==> config.mk <==
export PLATFORM = ihp-sg13g2
export DESIGN_NAME = sdram_cmd_sched_flat
export DESIGN_NICKNAME = d
export VERILOG_FILES = /design/src/rtl/sdram_cmd_sched_if.sv /design/src/rtl/sdram_cmd_sched.sv /design/src/flat_wrapper.sv
export SDC_FILE = /design/constraint.sdc
export NUM_CORES = 1
export LEC_CHECK = 0
export BUFFER_PORTS_ARGS = -buffer_cell sg13g2_buf_2
export CAP_MARGIN = 20
export CORE_ASPECT_RATIO = 1.5
export CORE_UTILIZATION = 40
export DETAILED_ROUTE_END_ITERATION = 7
export SLEW_MARGIN = 20
export SYNTH_ARGS = -nofsm -noshare
export SYNTH_HDL_FRONTEND = slang
export SYNTH_SLANG_ARGS = --single-unit
==> constraint.sdc <==
create_clock -name clk0 -period 1.7 [get_ports clk0]
set_input_delay 0.085 -clock clk0 [delete_from_list [all_inputs] [get_ports clk0]]
set_output_delay 0.085 -clock clk0 [all_outputs]
set_load 0.05 [all_outputs]
==> src/rtl/sdram_cmd_sched_if.sv <==
// Host request channel of the SDRAM command scheduler: one read/write
// request per ready/valid handshake, address packed as {bank, row, col}.
interface sdram_cmd_sched_if #(
    parameter int unsigned ADDR_W = 22
) ();
    logic              req_valid;
    logic              req_ready;
    logic              req_write;
    logic [ADDR_W-1:0] req_addr;

    modport master (
        output req_valid,
        output req_write,
        output req_addr,
        input  req_ready
    );

    modport slave (
        input  req_valid,
        input  req_write,
        input  req_addr,
        output req_ready
    );
endinterface

==> src/rtl/sdram_cmd_sched.sv <==
// Open-page SDRAM command scheduler. Tracks one open row per bank so page
// hits skip ACTIVATE, arbitrates auto-refresh ahead of host requests, and
// drives registered command pins plus write-enable and read-capture strobes.
// The FSM state always names the command on the pins in that cycle.
module sdram_cmd_sched #(
    parameter int unsigned BANK_W = 2,
    parameter int unsigned ROW_W  = 12,
    parameter int unsigned COL_W  = 8,
    parameter int unsigned ADD_W  = 12
) (
    input  logic              clk0,
    input  logic              reset,
    sdram_cmd_sched_if.slave  host,
    input  logic              ref_req,
    output logic              ref_ack,
    input  logic [2:0]        trcd,
    input  logic [2:0]        trp,
    input  logic [3:0]        trfc,
    input  logic [1:0]        cas_lat,
    input  logic [1:0]        bur_len,
    output logic [ADD_W-1:0]  sadd,
    output logic [BANK_W-1:0] ba,
    output logic              cs_n,
    output logic              ras_n,
    output logic              cas_n,
    output logic              we_n,
    output logic              cke,
    output logic              oe,
    output logic              rd_valid,
    output logic              cmack
);
    localparam int unsigned NBANK = 1 << BANK_W;
    // Longest read window ends at cas_lat 3 + 8 beats - 1.
    localparam int unsigned SR_W  = 11;

    // {cs_n, ras_n, cas_n, we_n}
    localparam logic [3:0] CmdNop = 4'b1111;
    localparam logic [3:0] CmdAct = 4'b0011;
    localparam logic [3:0] CmdRd  = 4'b0101;
    localparam logic [3:0] CmdWr  = 4'b0100;
    localparam logic [3:0] CmdPre = 4'b0010;
    localparam logic [3:0] CmdRef = 4'b0001;

    typedef enum logic [2:0] {
        StIdle, StPre, StAct, StWait, StRw, StBurst, StPreall, StRef
    } state_e;

    state_e             state_q, state_d, tgt_q, tgt_d, after;
    logic [3:0]         cnt_q, cnt_d, dly;
    logic               timed;
    logic               ready_q;
    logic [NBANK-1:0]   open_q;
    logic [ROW_W-1:0]   open_row_q [NBANK];
    logic               wr_q, wr_d;
    logic [BANK_W-1:0]  bank_q, bank_d, a_bank;
    logic [ROW_W-1:0]   row_q, row_d, a_row;
    logic [COL_W-1:0]   col_q, col_d, a_col;
    logic [SR_W-1:0]    rd_sr_q, rd_sr_d;
    logic [3:0]         cmd_d;
    logic [ADD_W-1:0]   sadd_d;
    logic [BANK_W-1:0]  ba_d;
    logic [3:0]         trcd_e, trp_e, trfc_e, beats;
    logic [1:0]         cl_e;

    // Zero timing codes behave as one cycle.
    assign trcd_e = (trcd == 3'd0) ? 4'd1 : {1'b0, trcd};
    assign trp_e  = (trp == 3'd0) ? 4'd1 : {1'b0, trp};
    assign trfc_e = (trfc == 4'd0) ? 4'd1 : trfc;
    assign cl_e   = (cas_lat == 2'd0) ? 2'd1 : cas_lat;
    assign beats  = 4'd1 << bur_len;

    assign {a_bank, a_row, a_col} = host.req_addr;
    // ready_q is only set when the registered state is IDLE outside reset.
    assign host.req_ready = ready_q & ~ref_req;
    assign rd_valid       = rd_sr_q[0];

    // Next-state: request/refresh arbitration, delay counting, burst hold.
    always_comb begin
        state_d = state_q;
        tgt_d   = tgt_q;
        cnt_d   = cnt_q;
        wr_d    = wr_q;
        bank_d  = bank_q;
        row_d   = row_q;
        col_d   = col_q;
        dly     = 4'd1;
        after   = StIdle;
        timed   = 1'b0;
        unique case (state_q)
            StIdle: begin
                if (ready_q && ref_req) begin
                    state_d = (|open_q) ? StPreall : StRef;
                end else if (ready_q && host.req_valid) begin
                    wr_d   = host.req_write;
                    bank_d = a_bank;
                    row_d  = a_row;
                    col_d  = a_col;
                    if (!open_q[a_bank]) begin
                        state_d = StAct;
                    end else if (open_row_q[a_bank] == a_row) begin
                        state_d = StRw;
                    end else begin
                        state_d = StPre;
                    end
                end
            end
            StPre: begin
                timed = 1'b1;
                dly   = trp_e;
                after = StAct;
            end
            StAct: begin
                timed = 1'b1;
                dly   = trcd_e;
                after = StRw;
            end
            StPreall: begin
                timed = 1'b1;
                dly   = trp_e;
                after = StRef;
            end
            StRef: begin
                timed = 1'b1;
                dly   = trfc_e;
                after = StIdle;
            end
            StWait: begin
                if (cnt_q == 4'd0) state_d = tgt_q;
                else               cnt_d   = cnt_q - 4'd1;
            end
            StRw: begin
                if (beats == 4'd1) begin
                    state_d = StIdle;
                end else begin
                    state_d = StBurst;
                    cnt_d   = beats - 4'd2;
                end
            end
            StBurst: begin
                if (cnt_q == 4'd0) state_d = StIdle;
                else               cnt_d   = cnt_q - 4'd1;
            end
        endcase
        // The issuing cycle counts as the first of the delay.
        if (timed) begin
            if (dly == 4'd1) begin
                state_d = after;
            end else begin
                state_d = StWait;
                tgt_d   = after;
                cnt_d   = dly - 4'd2;
            end
        end
    end

    // Pin decode for the state being entered, so the pins are registered.
    always_comb begin
        cmd_d  = CmdNop;
        sadd_d = '0;
        ba_d   = '0;
        case (state_d)
            StAct: begin
                cmd_d  = CmdAct;
                sadd_d = ADD_W'(row_d);
                ba_d   = bank_d;
            end
            StRw: begin
                cmd_d      = wr_d ? CmdWr : CmdRd;
                sadd_d     = ADD_W'(col_d);
                sadd_d[10] = 1'b0;
                ba_d       = bank_d;
            end
            StPre: begin
                cmd_d = CmdPre;
                ba_d  = bank_d;
            end
            StPreall: begin
                cmd_d      = CmdPre;
                sadd_d[10] = 1'b1;
            end
            StRef:   cmd_d = CmdRef;
            default: ;
        endcase
    end

    // Read-capture window: B ones placed cas_lat slots ahead, shifted out.
    always_comb begin
        rd_sr_d = rd_sr_q >> 1;
        if (state_d == StRw && !wr_d) begin
            rd_sr_d = rd_sr_d | (((SR_W'(1) << beats) - SR_W'(1)) << cl_e);
        end
    end

    // State, bank tracking and registered outputs with synchronous reset.
    always_ff @(posedge clk0) begin
        if (!reset) begin
            state_q <= StIdle;
            tgt_q   <= StIdle;
            cnt_q   <= '0;
            ready_q <= 1'b0;
            open_q  <= '0;
            wr_q    <= 1'b0;
            bank_q  <= '0;
            row_q   <= '0;
            col_q   <= '0;
            rd_sr_q <= '0;
            sadd    <= '0;
            ba      <= '0;
            {cs_n, ras_n, cas_n, we_n} <= CmdNop;
            cke     <= 1'b0;
            oe      <= 1'b0;
            ref_ack <= 1'b0;
            cmack   <= 1'b0;
        end else begin
            state_q <= state_d;
            tgt_q   <= tgt_d;
            cnt_q   <= cnt_d;
            ready_q <= (state_d == StIdle);
            wr_q    <= wr_d;
            bank_q  <= bank_d;
            row_q   <= row_d;
            col_q   <= col_d;
            rd_sr_q <= rd_sr_d;
            sadd    <= sadd_d;
            ba      <= ba_d;
            {cs_n, ras_n, cas_n, we_n} <= cmd_d;
            cke     <= 1'b1;
            oe      <= wr_d && (state_d == StRw || state_d == StBurst);
            ref_ack <= (state_d == StRef);
            cmack   <= (state_d == StRw);
            if (state_d == StAct)      open_q[bank_d] <= 1'b1;
            else if (state_d == StPre) open_q[bank_d] <= 1'b0;
            else if (state_d == StRef) open_q         <= '0;
        end
    end

    // Open-row storage; only meaningful while the bank's open flag is set.
    always_ff @(posedge clk0) begin
        if (state_d == StAct) open_row_q[bank_d] <= row_d;
    end
endmodule

==> src/flat_wrapper.sv <==
// flat-port wrapper written by rule: the top's interface ports become plain ports
module sdram_cmd_sched_flat 
#(
    parameter int unsigned BANK_W = 2,
    parameter int unsigned ROW_W  = 12,
    parameter int unsigned COL_W  = 8,
    parameter int unsigned ADD_W  = 12
)
  (clk0, reset, ref_req, ref_ack, trcd, trp, trfc, cas_lat, bur_len, sadd, ba, cs_n, ras_n, cas_n, we_n, cke, oe, rd_valid, cmack, host_req_valid, host_req_write, host_req_addr, host_req_ready);
  sdram_cmd_sched_if host_i ();
  input  logic clk0;
  input  logic reset;
  input  logic ref_req;
  output logic ref_ack;
  input  logic [2:0] trcd;
  input  logic [2:0] trp;
  input  logic [3:0] trfc;
  input  logic [1:0] cas_lat;
  input  logic [1:0] bur_len;
  output logic [ADD_W-1:0] sadd;
  output logic [BANK_W-1:0] ba;
  output logic cs_n;
  output logic ras_n;
  output logic cas_n;
  output logic we_n;
  output logic cke;
  output logic oe;
  output logic rd_valid;
  output logic cmack;
  input wire logic [$bits(host_i.req_valid)-1:0] host_req_valid;
  input wire logic [$bits(host_i.req_write)-1:0] host_req_write;
  input wire logic [$bits(host_i.req_addr)-1:0] host_req_addr;
  output wire logic [$bits(host_i.req_ready)-1:0] host_req_ready;
  assign host_i.req_valid = host_req_valid;
  assign host_i.req_write = host_req_write;
  assign host_i.req_addr = host_req_addr;
  assign host_req_ready = host_i.req_ready;
  sdram_cmd_sched #(.BANK_W(BANK_W), .ROW_W(ROW_W), .COL_W(COL_W), .ADD_W(ADD_W)) u_core (.clk0(clk0), .reset(reset), .host(host_i), .ref_req(ref_req), .ref_ack(ref_ack), .trcd(trcd), .trp(trp), .trfc(trfc), .cas_lat(cas_lat), .bur_len(bur_len), .sadd(sadd), .ba(ba), .cs_n(cs_n), .ras_n(ras_n), .cas_n(cas_n), .we_n(we_n), .cke(cke), .oe(oe), .rd_valid(rd_valid), .cmack(cmack));
endmodule
==> results.txt, run 1 <==
Tapcell count = 0
Worst Hold Path Cells = 4
Cell Pwr Density = 756 nW/um^2
Leak Pwr = 832 nW
Worst Tran Pin Value = 0.208 ns
Post-synth top cells = 119 x dfrbpq_1, 73 x mux2_1, 30 x nand2_1, 30 x o21ai_1, 27 x nor2_1
Synth unique cells = 37
Area occupied by multi-input gates = 4360 um^2
Max-fanout violation count = 1
CTS tree = built
Final Max Slew Viols = 0
Peak VDD IR = 22.1 mV
Critical Path Start Type = flip-flop
Worst setup margin = -0.0234 ns
Final Skew = 0.00778 ns
Yosys reg bits = 119
Port Buffer Count = 64
Io pins = 65
Critical Path Fanout Max = 5
Gr usage total = 0.0743
Largest net degree at the start of global routing = 17
Vias = 4754
Antenna violations before repair = 0
Cell taking the most area after synthesis = dfrbpq_1
First-pass GRT wire length = 33100 um
Post-DR wirelength/cell = 26.4 um
Cell area after synthesis = 10700 um^2
DRC viols = 0
Final setup violation count = 7
Syn Inst Count = 512
DR WL Metal4 = 1270 um
Die H = 236 um
CP required = 1.93 ns
Status = finished with violations
Reg2Reg Depth = 10
Failing checks = max-fanout violations, negative setup slack
Top sig layer = Metal5
Layout area overhead = 36.9%
Metal2 wire length = 12200 um
Sequential share of the synthesized area = 0.543
TritonCTS Sinks = 119
TritonCTS Buffers = 49
FP Rows = 52
Clk Tree Root Cell = buf_8
WL Metal3 = 8320 um
CP Class = flip-flop to flip-flop
Hold crit path type = input port to flip-flop
Fin crit share = 1.01
Ys flop type = dfrbpq_1
Clock transition at path regs = 0.02 ns
GP Congestion = 0.474
Fillers = 1384
Die area = 39800 um^2
DR pass1 iterations = 4
Iteration-0 DRC Markers = 306
Period minus WS final = 1.72 ns
Worst-Skew Late Latency = 0.36 ns
Gr ovfl total = 0
Htree depth = 5
Routed vias/inst = 5.72
Cell with the most instances after synthesis = dfrbpq_1
Top-area cell type share of the netlist area = 0.543
Max Root-Sink Buffers = 3
Area contributors post-synth = dfrbpq_1 54%, mux2_1 12%, mux4_1 4.6%
Initial Util = 0.410
CP Capture Type = flip-flop
Number of diodes = 0
Hpwl dp = 16300 um
Pwr Total = 11.1 mW
Register area = 5840 um^2
Yosys warns = 1
Nets = 865
Remaining antenna violation count = 0
Core area = 26200 um^2
Max Cap Violations = 0
Vias in the first global route = 4894
Syn avg cell area = 21.0 um^2
WL final = 21900 um
Worst path arrival time = 1.95 ns
FMAX = 580 MHz
RSZ-0062 raised after global routing = true
Fin. Hold Viols = 0
Rel. slew slack = 0.917
Pre-CTS WS = -0.169 ns
Die span in x = 169 um
Share of post-route cells with drive strength above 1 = 0.227
## worst max-delay path, stage by stage (launching register included)
cell      delay (ns)
dfrbpq_2        0.18
mux4_1          0.21
xor2_1          0.12
nor4_2          0.15
buf_2           0.14
nand4_1         0.19
a21oi_2         0.15
buf_2           0.11
nand4_1         0.16
buf_1           0.12
o21ai_1         0.08
## what timing repair did
item | in CTS | in global routing
setup buffers | 8 | 12
setup endpoints to repair | 68 | 83
hold endpoints to repair | 10 | 1
pin swaps | 8 | 27
hold buffers | 8 | 1
gates resized for setup | 2 | 46
## layout by cell type (no fill, tap or decap), types with 12 or more instances in the layout
| cell | Yosys | routed |
|---|---|---|
| tiehi | 1 | 119 |
| dfrbpq_1 | 119 | 115 |
| buf_2 | 6 | 81 |
| mux2_1 | 73 | 72 |
| buf_1 | 15 | 61 |
| buf_8 | 2 | 48 |
| nand2_1 | 30 | 30 |
| o21ai_1 | 30 | 30 |
| nor2_1 | 27 | 26 |
| inv_1 | 16 | 23 |
| and2_1 | 23 | 21 |
| buf_16 | 2 | 19 |
| nor3_1 | 20 | 18 |
| a21oi_1 | 16 | 15 |
| nand4_1 | 14 | 14 |
| mux4_1 | 13 | 13 |
| buf_4 | 14 | 13 |
| xor2_1 | 12 | 12 |
## report_power, final
part | switching (mW) | internal [mW]
sequential | 0.109 | 4.17
clock | 1.09 | 2.80
combinational | 1.49 | 1.45
total | 2.70 | 8.41
## cell families after synthesis
logic type,after synthesis,synth area share
AOI/OAI and AO/OA,70,0.0670
xor gates and xnor gates,13,0.0176
buffers and inverters,55,0.0551
DFF,119,0.543
muxes,86,0.169
other,1,0.000676
and+or+nand+nor,168,0.147
## metrics by stage
| stage | setup TNS (ns) | utilization | hold slack, ns | cells | area [um^2] |
|---|---|---|---|---|---|
| after floorplan | -0.0525 | - | 0.117 | 630 | 11600 |
| after global placement | -5.81 | 0.477 | 0.265 | 744 | 12500 |
| after detailed placement | -8.72 | 0.477 | 0.270 | 744 | 12500 |
| after CTS | 0 | 0.545 | 0.00253 | 818 | 14300 |
| after global routing | -5.46 | 0.561 | 0.0552 | 831 | 14700 |
| final | -0.0635 | 0.561 | 0.0620 | 831 | 14700 |
## final timing paths
path / start / endpoint / slack, ns
max: u_core.open_row_q[2][2] / u_core.rd_sr_q[4] / -0.02
min: host_req_addr[6] / u_core.sadd[6] / 0.06
max reg2reg: u_core.open_row_q[2][2] / u_core.rd_sr_q[4] / -0.02
min reg2reg: u_core.rd_sr_q[1] / u_core.rd_sr_q[0] / 0.27
## cell type report
type                       count  area share
sequential                   119       0.397
clock buffer                  49       0.102
tie                          119      0.0587
multi-input combinational    337       0.296
clock inverter                 9     0.00333
inverter                      16     0.00617
timing repair buffer         182       0.136
## flip-flops by register name (all words and copies together) (netlist names), 2 cells and up
signal and cells:
u_core.cnt_q 4, u_core.rd_sr_q 11, u_core.tgt_q 3, u_core.sadd 12
u_core.row_q 12, u_core.col_q 8, u_core.state_q 3, u_core.open_q 4
u_core.ba 2, u_core.bank_q 2, u_core.open_row_q 48
## per-layer routing
| layer | up-vias | GRT usage |
|---|---|---|
| Metal1 | 2457 | - |
| Metal5 | - | 0 |
| Metal4 | 7 | 0.00561 |
| Metal2 | 2139 | 0.201 |
| Metal3 | 151 | 0.103 |
Power figures use the tool's default switching activity.
==> run 2: changes to the inputs <==
--- a/config.mk
+++ b/config.mk
@@ -8,8 +8,9 @@
 export BUFFER_PORTS_ARGS = -buffer_cell sg13g2_buf_2
 export CAP_MARGIN = 20
 export CORE_ASPECT_RATIO = 1.5
-export CORE_UTILIZATION = 40
+export CORE_UTILIZATION = 53
 export DETAILED_ROUTE_END_ITERATION = 7
+export PLACE_DENSITY = 0.78
 export SLEW_MARGIN = 20
 export SYNTH_ARGS = -nofsm -noshare
 export SYNTH_HDL_FRONTEND = slang
==> run 2 against run 1 <==
The run still ends with max-fanout violations, negative setup slack unresolved; via count is 5.7% higher; wire length is 6.8% higher; cell area is 0.75% lower.
==> results.txt, run 2 (same netlist as run 1, synthesis figures left out) <==
WL final = 23400 um (+6.8%)
CP Class = flip-flop to flip-flop
Worst Hold Margin = 0.0246 ns (-0.0375 ns)
RSZ-0062 raised after global routing = true
Cell Chain, Critical Path = mux4_1, xor2_1, nor4_2, nand4_1, a21oi_2, nand3_1, buf_4, buf_16, mux2_1
Pre-CTS WS = -0.174 ns (-0.00494 ns)
Leak Pwr = 443 nW (-47%)
Gr usage total = 0.0938 (+0.0195)
CP top delay family = simple AND/OR/NAND/NOR gates
Clk Tree Root Cell = buf_8
TritonCTS Buffers = 49 (unchanged)
Worst path arrival time = 2.06 ns (+0.11 ns)
Die area = 31700 um^2 (-20%)
Final setup violation count = 64 (+57)
Reg2Reg Depth = 9 (-1)
Htree depth = 5 (unchanged)
Vias = 5023 (+5.7%)
Final Skew = 0.00823 ns (+0.000444 ns)
Critical Path Fanout Max = 6 (+1)
Share of post-route cells with drive strength above 1 = 0.216 (-0.0114)
Final Max Slew Viols = 0 (unchanged)
Routed vias/inst = 6.03 (+5.4%)
Core area = 19700 um^2 (-25%)
Commonest cells after routing, fill and taps aside = 119 x tiehi, 112 x dfrbpq_1, 80 x buf_2
Io pins = 65 (unchanged)
Clock transition at path regs = 0.02 ns (about the same)
FMAX = 552 MHz (-4.9%)
Hold crit path type = input port to flip-flop
Vias in the first global route = 4829 (-1.3%)
Fin Setup TNS = -3.30 ns (-3.24 ns)
Die H = 209 um (-11%)
Worst-Skew Late Latency = 0.37 ns (about the same)
Die span in x = 151 um (-10%)
Gr ovfl total = 0 (unchanged)
First-pass GRT wire length = 33400 um (+1.2%)
Peak VDD IR = 11.8 mV (-47%)
Regs by FF count = u_core.open_row_q x48, u_core.row_q x12, u_core.sadd x12
R2R Path End = u_core.open_row_q[0][10]
Worst R2R Start = u_core.open_row_q[3][0]
TritonCTS Sinks = 119 (unchanged)
Number of flip-flops in the largest register = 48 (unchanged)
Max Cap Violations = 0 (unchanged)
Iteration-0 DRC Markers = 408 (+33%)
DR pass1 iterations = 4 (unchanged)
Largest Register = u_core.open_row_q
Cell Pwr Density = 761 nW/um^2 (+0.70%)
Remaining antenna violation count = 0 (unchanged)
Metal2 wire length = 13300 um (+8.8%)
Fin crit share = 1.07 (+0.0527)
Antenna violations before repair = 0 (unchanged)
Fin. Hold Viols = 0 (unchanged)
Tapcell count = 0 (unchanged)
FP Rows = 45 (-13%)
Placed Cells = 744 (unchanged)
DR WL Metal4 = 1890 um (+49%)
Worst Tran Pin Value = 0.222 ns (+0.0137 ns)
CP Capture Type = flip-flop
Bufs and invs on worst path = 2 (-1)
Fillers = 786 (-43%)
Worst Hold Path Cells = 3 (-1)
Max Root-Sink Buffers = 3 (unchanged)
Max-fanout violation count = 1 (unchanged)
Worst reg-to-reg setup slack = -0.11 ns (-0.09 ns)
Rel. slew slack = 0.912 (-0.00545)
Worst Hold End = u_core.col_q[1]
GP Congestion = 0.499 (+5.4%)
Hold wc startpoint = host_req_addr[1]
Initial Util = 0.546 (+0.136)
Layout area overhead = 35.9%
WL Metal3 = 8140 um (-2.2%)
Largest net degree at the start of global routing = 17 (unchanged)
Worst setup margin = -0.113 ns (-0.0897 ns)
Status = finished with violations
Port Buffer Count = 64 (unchanged)
DRC viols = 0 (unchanged)
Commonest non-fill, non-tap cell in the layout = tiehi
Period minus WS final = 1.81 ns (+0.0897 ns)
CP peak stage delay = 0.26 ns (+0.05 ns)
Nets = 867 (+0.23%)
Failing checks = max-fanout violations, negative setup slack
Finished Layout Cells = 833 (+0.24%)
Post-DR wirelength/cell = 28.1 um (+6.6%)
Hpwl dp = 16000 um (-2.0%)
CTS tree = built
CP max stage cell = mux4_1
Number of diodes = 0 (unchanged)
CP required = 1.94 ns (about the same)
Critical Path Start Type = flip-flop
run 2: cell count changes in the layout (fill, tap and decap cells not counted), moves of 2 or more:
cell and delta:
buf_1 +18, buf_4 -6, buf_8 -6, dfrbpq_1 -3, dfrbpq_2 +3, dlygate4sd3_1 -4
inv_1 +2, inv_2 -2, nand2_1 -2, nand2_2 +2, nor3_1 -2, nor3_2 +2
run 2: final cells by class:
| cell class | instances | area [um^2] | area share |
|---|---|---|---|
| flip-flops and latches | 119 | 5840 | 0.400 |
| multi-input cells | 337 | 4370 | 0.300 |
| repair buffers | 184 | 1880 | 0.129 |
| tie cells | 119 | 864 | 0.0592 |
| clock buffers | 49 | 1500 | 0.103 |
| inverters | 16 | 87.1 | 0.00597 |
| clock inverters | 9 | 49.0 | 0.00336 |
run 2: worst min-delay path: stages:
cell,delay (ns)
buf_2,0.06
mux2_1,0.13
and2_1,0.08
run 2: through the flow:
| step | utilization | cell area, um^2 | total power, mW |
|---|---|---|---|
| after floorplan | - | 11600 | 5.98 |
| after global placement | 0.634 | 12500 | 6.50 |
| after detailed placement | 0.634 | 12500 | 6.56 |
| after CTS | 0.719 | 14200 | 10.5 |
| after global routing | 0.742 | 14600 | 11.5 |
| final | 0.742 | 14600 | 11.1 |
run 2: how the worst max path moves through the flow:
stage                            startpoint                       end  cells past startpoint
CTS                       u_core.state_q[0]   u_core.open_row_q[2][7]                     10
global placement          host_req_addr[20]         u_core.rd_sr_q[1]                     10
detailed placement        host_req_addr[20]         u_core.rd_sr_q[2]                     10
finish              u_core.open_row_q[3][0]  u_core.open_row_q[0][10]                      9
global route        u_core.open_row_q[3][0]  u_core.open_row_q[0][10]                      9
floorplan                 u_core.state_q[1]  u_core.open_row_q[0][10]                     12
run 2: repair_timing:
| item | CTS | global route |
|---|---|---|
| resized for setup | 5 | 41 |
| setup buffers | 4 | 22 |
| hold buffers | 5 | 0 |
| endpoints found under the hold margin | 8 | 0 |
| pin swaps | 7 | 31 |
| endpoints found under the setup margin | 59 | 83 |
| cloned | 0 | 0 |
run 2: metal layers:
layer,share of wire,up-vias,track usage
Metal1,-,2453,-
Metal2,0.57,2275,0.266
Metal3,0.35,287,0.122
Metal4,0.081,8,0.00628
Metal5,0.0022,-,0
run 2: power by group:
group          internal (mW)  switching [mW]
clock network           2.80            1.10
registers               4.17           0.117
logic                   1.38            1.53
==> run 3: changes to the inputs <==
--- a/config.mk
+++ b/config.mk
@@ -7,10 +7,11 @@
 export LEC_CHECK = 0
 export BUFFER_PORTS_ARGS = -buffer_cell sg13g2_buf_2
 export CAP_MARGIN = 20
-export CORE_ASPECT_RATIO = 1.5
+export CORE_ASPECT_RATIO = 1.2
 export CORE_UTILIZATION = 53
 export DETAILED_ROUTE_END_ITERATION = 7
 export PLACE_DENSITY = 0.78
+export RECOVER_POWER = 100
 export SLEW_MARGIN = 20
 export SYNTH_ARGS = -nofsm -noshare
 export SYNTH_HDL_FRONTEND = slang
==> run 3 against run 2 <==
The flow still finishes with violations (max-fanout violations, negative setup slack); critical path depth grew 1; largest cell class unchanged; clock-buffer cell count unchanged; cell area shrank 0.50%; via count shrank 2.6%; final cell count fell by 0.60%; clock skew grew 0.0098 ns; combinational power fell by 5%; sequential power is essentially flat; flip-flop and latch count unchanged; global-route usage up 0.20 points; wire length down 4.7%; first-iteration DRC count shrank 9.6%.
==> results.txt, run 3 (same netlist as run 1, synthesis figures left out) <==
Antenna violations before repair = 0 (unchanged)
Pre-CTS WS = -0.168 ns (+0.00558 ns)
Leak Pwr = 435 nW (-1.8%)
Clk Tree Root Cell = buf_8
DRC viols = 0 (unchanged)
Max-fanout violation count = 1 (unchanged)
Port Buffer Count = 64 (unchanged)
GP Congestion = 0.470 (-5.8%)
Final setup violation count = 6 (-91%)
Routed vias/inst = 5.91 (-2.0%)
Critical Path Start Type = flip-flop
Max Cap Violations = 0 (unchanged)
Die H = 191 um (-8.8%)
Commonest non-fill, non-tap cell in the layout = tiehi
Worst path arrival time = 1.99 ns (-0.07 ns)
DR pass1 iterations = 5 (+1)
Vias = 4891 (-2.6%)
CP required = 1.94 ns (about the same)
CP Class = flip-flop to flip-flop
Number of flip-flops in the largest register = 48 (unchanged)
Largest Register = u_core.open_row_q
Clock transition at path regs = 0.02 ns (about the same)
CP startpoint = u_core.open_row_q[3][3]
WL final = 22300 um (-4.7%)
Die span in x = 165 um (+9.1%)
CP Capture Type = flip-flop
Cell Chain, Critical Path = mux4_1, xor2_1, nor4_2, nand4_1, a21oi_2, buf_8, nand4_1, buf_2, buf_1, o21ai_1
Largest net degree at the start of global routing = 17 (unchanged)
Worst Hold Margin = 0.0263 ns (+0.00170 ns)
Regs by FF count = u_core.open_row_q x48, u_core.row_q x12, u_core.sadd x12
Htree depth = 5 (unchanged)
Layout area overhead = 35.2%
Gr ovfl total = 0 (unchanged)
Finished Layout Cells = 828 (-0.60%)
Placed Cells = 741 (-0.40%)
FMAX = 571 MHz (+3.5%)
Share of post-route cells with drive strength above 1 = 0.200 (-0.0156)
Metal2 wire length = 12700 um (-4.7%)
DR WL Metal4 = 1020 um (-46%)
Tapcell count = 0 (unchanged)
Pwr Total = 11.0 mW (-0.87%)
Post-DR wirelength/cell = 26.9 um (-4.1%)
Period minus WS final = 1.75 ns (-0.0606 ns)
Hold crit path type = input port to flip-flop
Crit-path most repeated cell = nand4_1
Failing checks = max-fanout violations, negative setup slack
Iteration-0 DRC Markers = 369 (-9.6%)
Die area = 31500 um^2 (-0.52%)
Hpwl dp = 15600 um (-2.6%)
TritonCTS Buffers = 49 (unchanged)
Final Max Slew Viols = 0 (unchanged)
Gr usage total = 0.0958 (+0.00201)
Final Skew = 0.0180 ns (+0.00981 ns)
RSZ-0062 raised after global routing = true
Rel. slew slack = 0.904 (-0.00745)
Cell Pwr Density = 758 nW/um^2 (-0.38%)
Worst setup margin = -0.0525 ns (+0.0606 ns)
Fin crit share = 1.03 (-0.0356)
CP max stage cell = nor4_2
Commonest cells after routing, fill and taps aside = 119 x tiehi, 110 x dfrbpq_1, 92 x buf_1
FP Rows = 40 (-11%)
Number of diodes = 0 (unchanged)
First-pass GRT wire length = 33900 um (+1.4%)
WL Metal3 = 8580 um (+5.5%)
CTS tree = built
Fillers = 804 (+2.3%)
Worst-Skew Late Latency = 0.37 ns (about the same)
Nets = 862 (-0.58%)
Peak VDD IR = 12.2 mV (+3.4%)
Core area = 19600 um^2 (-0.42%)
Vias in the first global route = 4792 (-0.77%)
Top sig layer = Metal5
Worst R2R Start = u_core.open_row_q[3][3]
Remaining antenna violation count = 0 (unchanged)
Fin. Hold Viols = 0 (unchanged)
CP peak stage delay = 0.25 ns (about the same)
Status = finished with violations
Initial Util = 0.548 (+0.00227)
Critical Path Fanout Max = 5 (-1)
Max Root-Sink Buffers = 3 (unchanged)
Io pins = 65 (unchanged)
Worst Tran Pin Value = 0.241 ns (+0.0187 ns)
Hold wc startpoint = host_req_addr[3]
Fin Setup TNS = -0.0908 ns (+3.21 ns)
TritonCTS Sinks = 119 (unchanged)
-- run 3: repair_timing --
action / CTS / global route
setup buffers: 5 / 19
hold endpoints to repair: 13 / 0
endpoints found under the setup margin: 57 / 97
cloned: 0 / 0
hold buffers: 7 / 0
resized for setup: 4 / 50
pin swaps: 5 / 36
-- run 3: worst max-delay path: cells and delay by family (launching register included) --
kind                   cells  cell delay, ns
multiplexers               1            0.21
AND/OR/NAND/NOR            3            0.57
AO/OA/AOI/OAI              2            0.24
XOR/XNOR                   1            0.11
buffers and inverters      3            0.30
flip-flops                 1            0.19
-- run 3: final timing paths --
check	end	slack, ns	depth (start not counted)
worst max-delay path	u_core.rd_sr_q[4]	-0.05	10
worst min-delay path	u_core.col_q[3]	0.03	3
worst max register to register	u_core.rd_sr_q[4]	-0.05	10
worst min register to register	u_core.rd_sr_q[0]	0.27	1
-- run 3: power by group --
| part | internal, mW | total [mW] | switching (mW) |
|---|---|---|---|
| clock network | 2.80 | 3.95 | 1.15 |
| registers | 4.17 | 4.29 | 0.121 |
| logic | 1.32 | 2.77 | 1.44 |
| total | 8.30 | 11.0 | 2.71 |
-- run 3: layer usage --
| metal | vias to the layer above | track usage |
|---|---|---|
| Metal5 | - | 0 |
| Metal4 | 4 | 0.00496 |
| Metal3 | 186 | 0.134 |
| Metal2 | 2259 | 0.257 |
| Metal1 | 2442 | - |
-- run 3: per-stage QoR --
step | area (um^2) | utilization
2_1_floorplan | 11600 | -
3_3_place_gp | 12500 | 0.637
3_5_place_dp | 12500 | 0.637
4_1_cts | 14200 | 0.726
5_1_grt | 14500 | 0.741
6_report | 14500 | 0.741
-- run 3: area by class of cell --
class / count / area [um^2] / share of cell area
inverter: 16 / 88.9 / 0.00612
clock buffer: 49 / 1500 / 0.104
tie: 119 / 864 / 0.0595
multi-input combinational: 337 / 4370 / 0.301
timing repair buffer: 179 / 1800 / 0.124
sequential: 119 / 5850 / 0.403
clock inverter: 9 / 49.0 / 0.00337
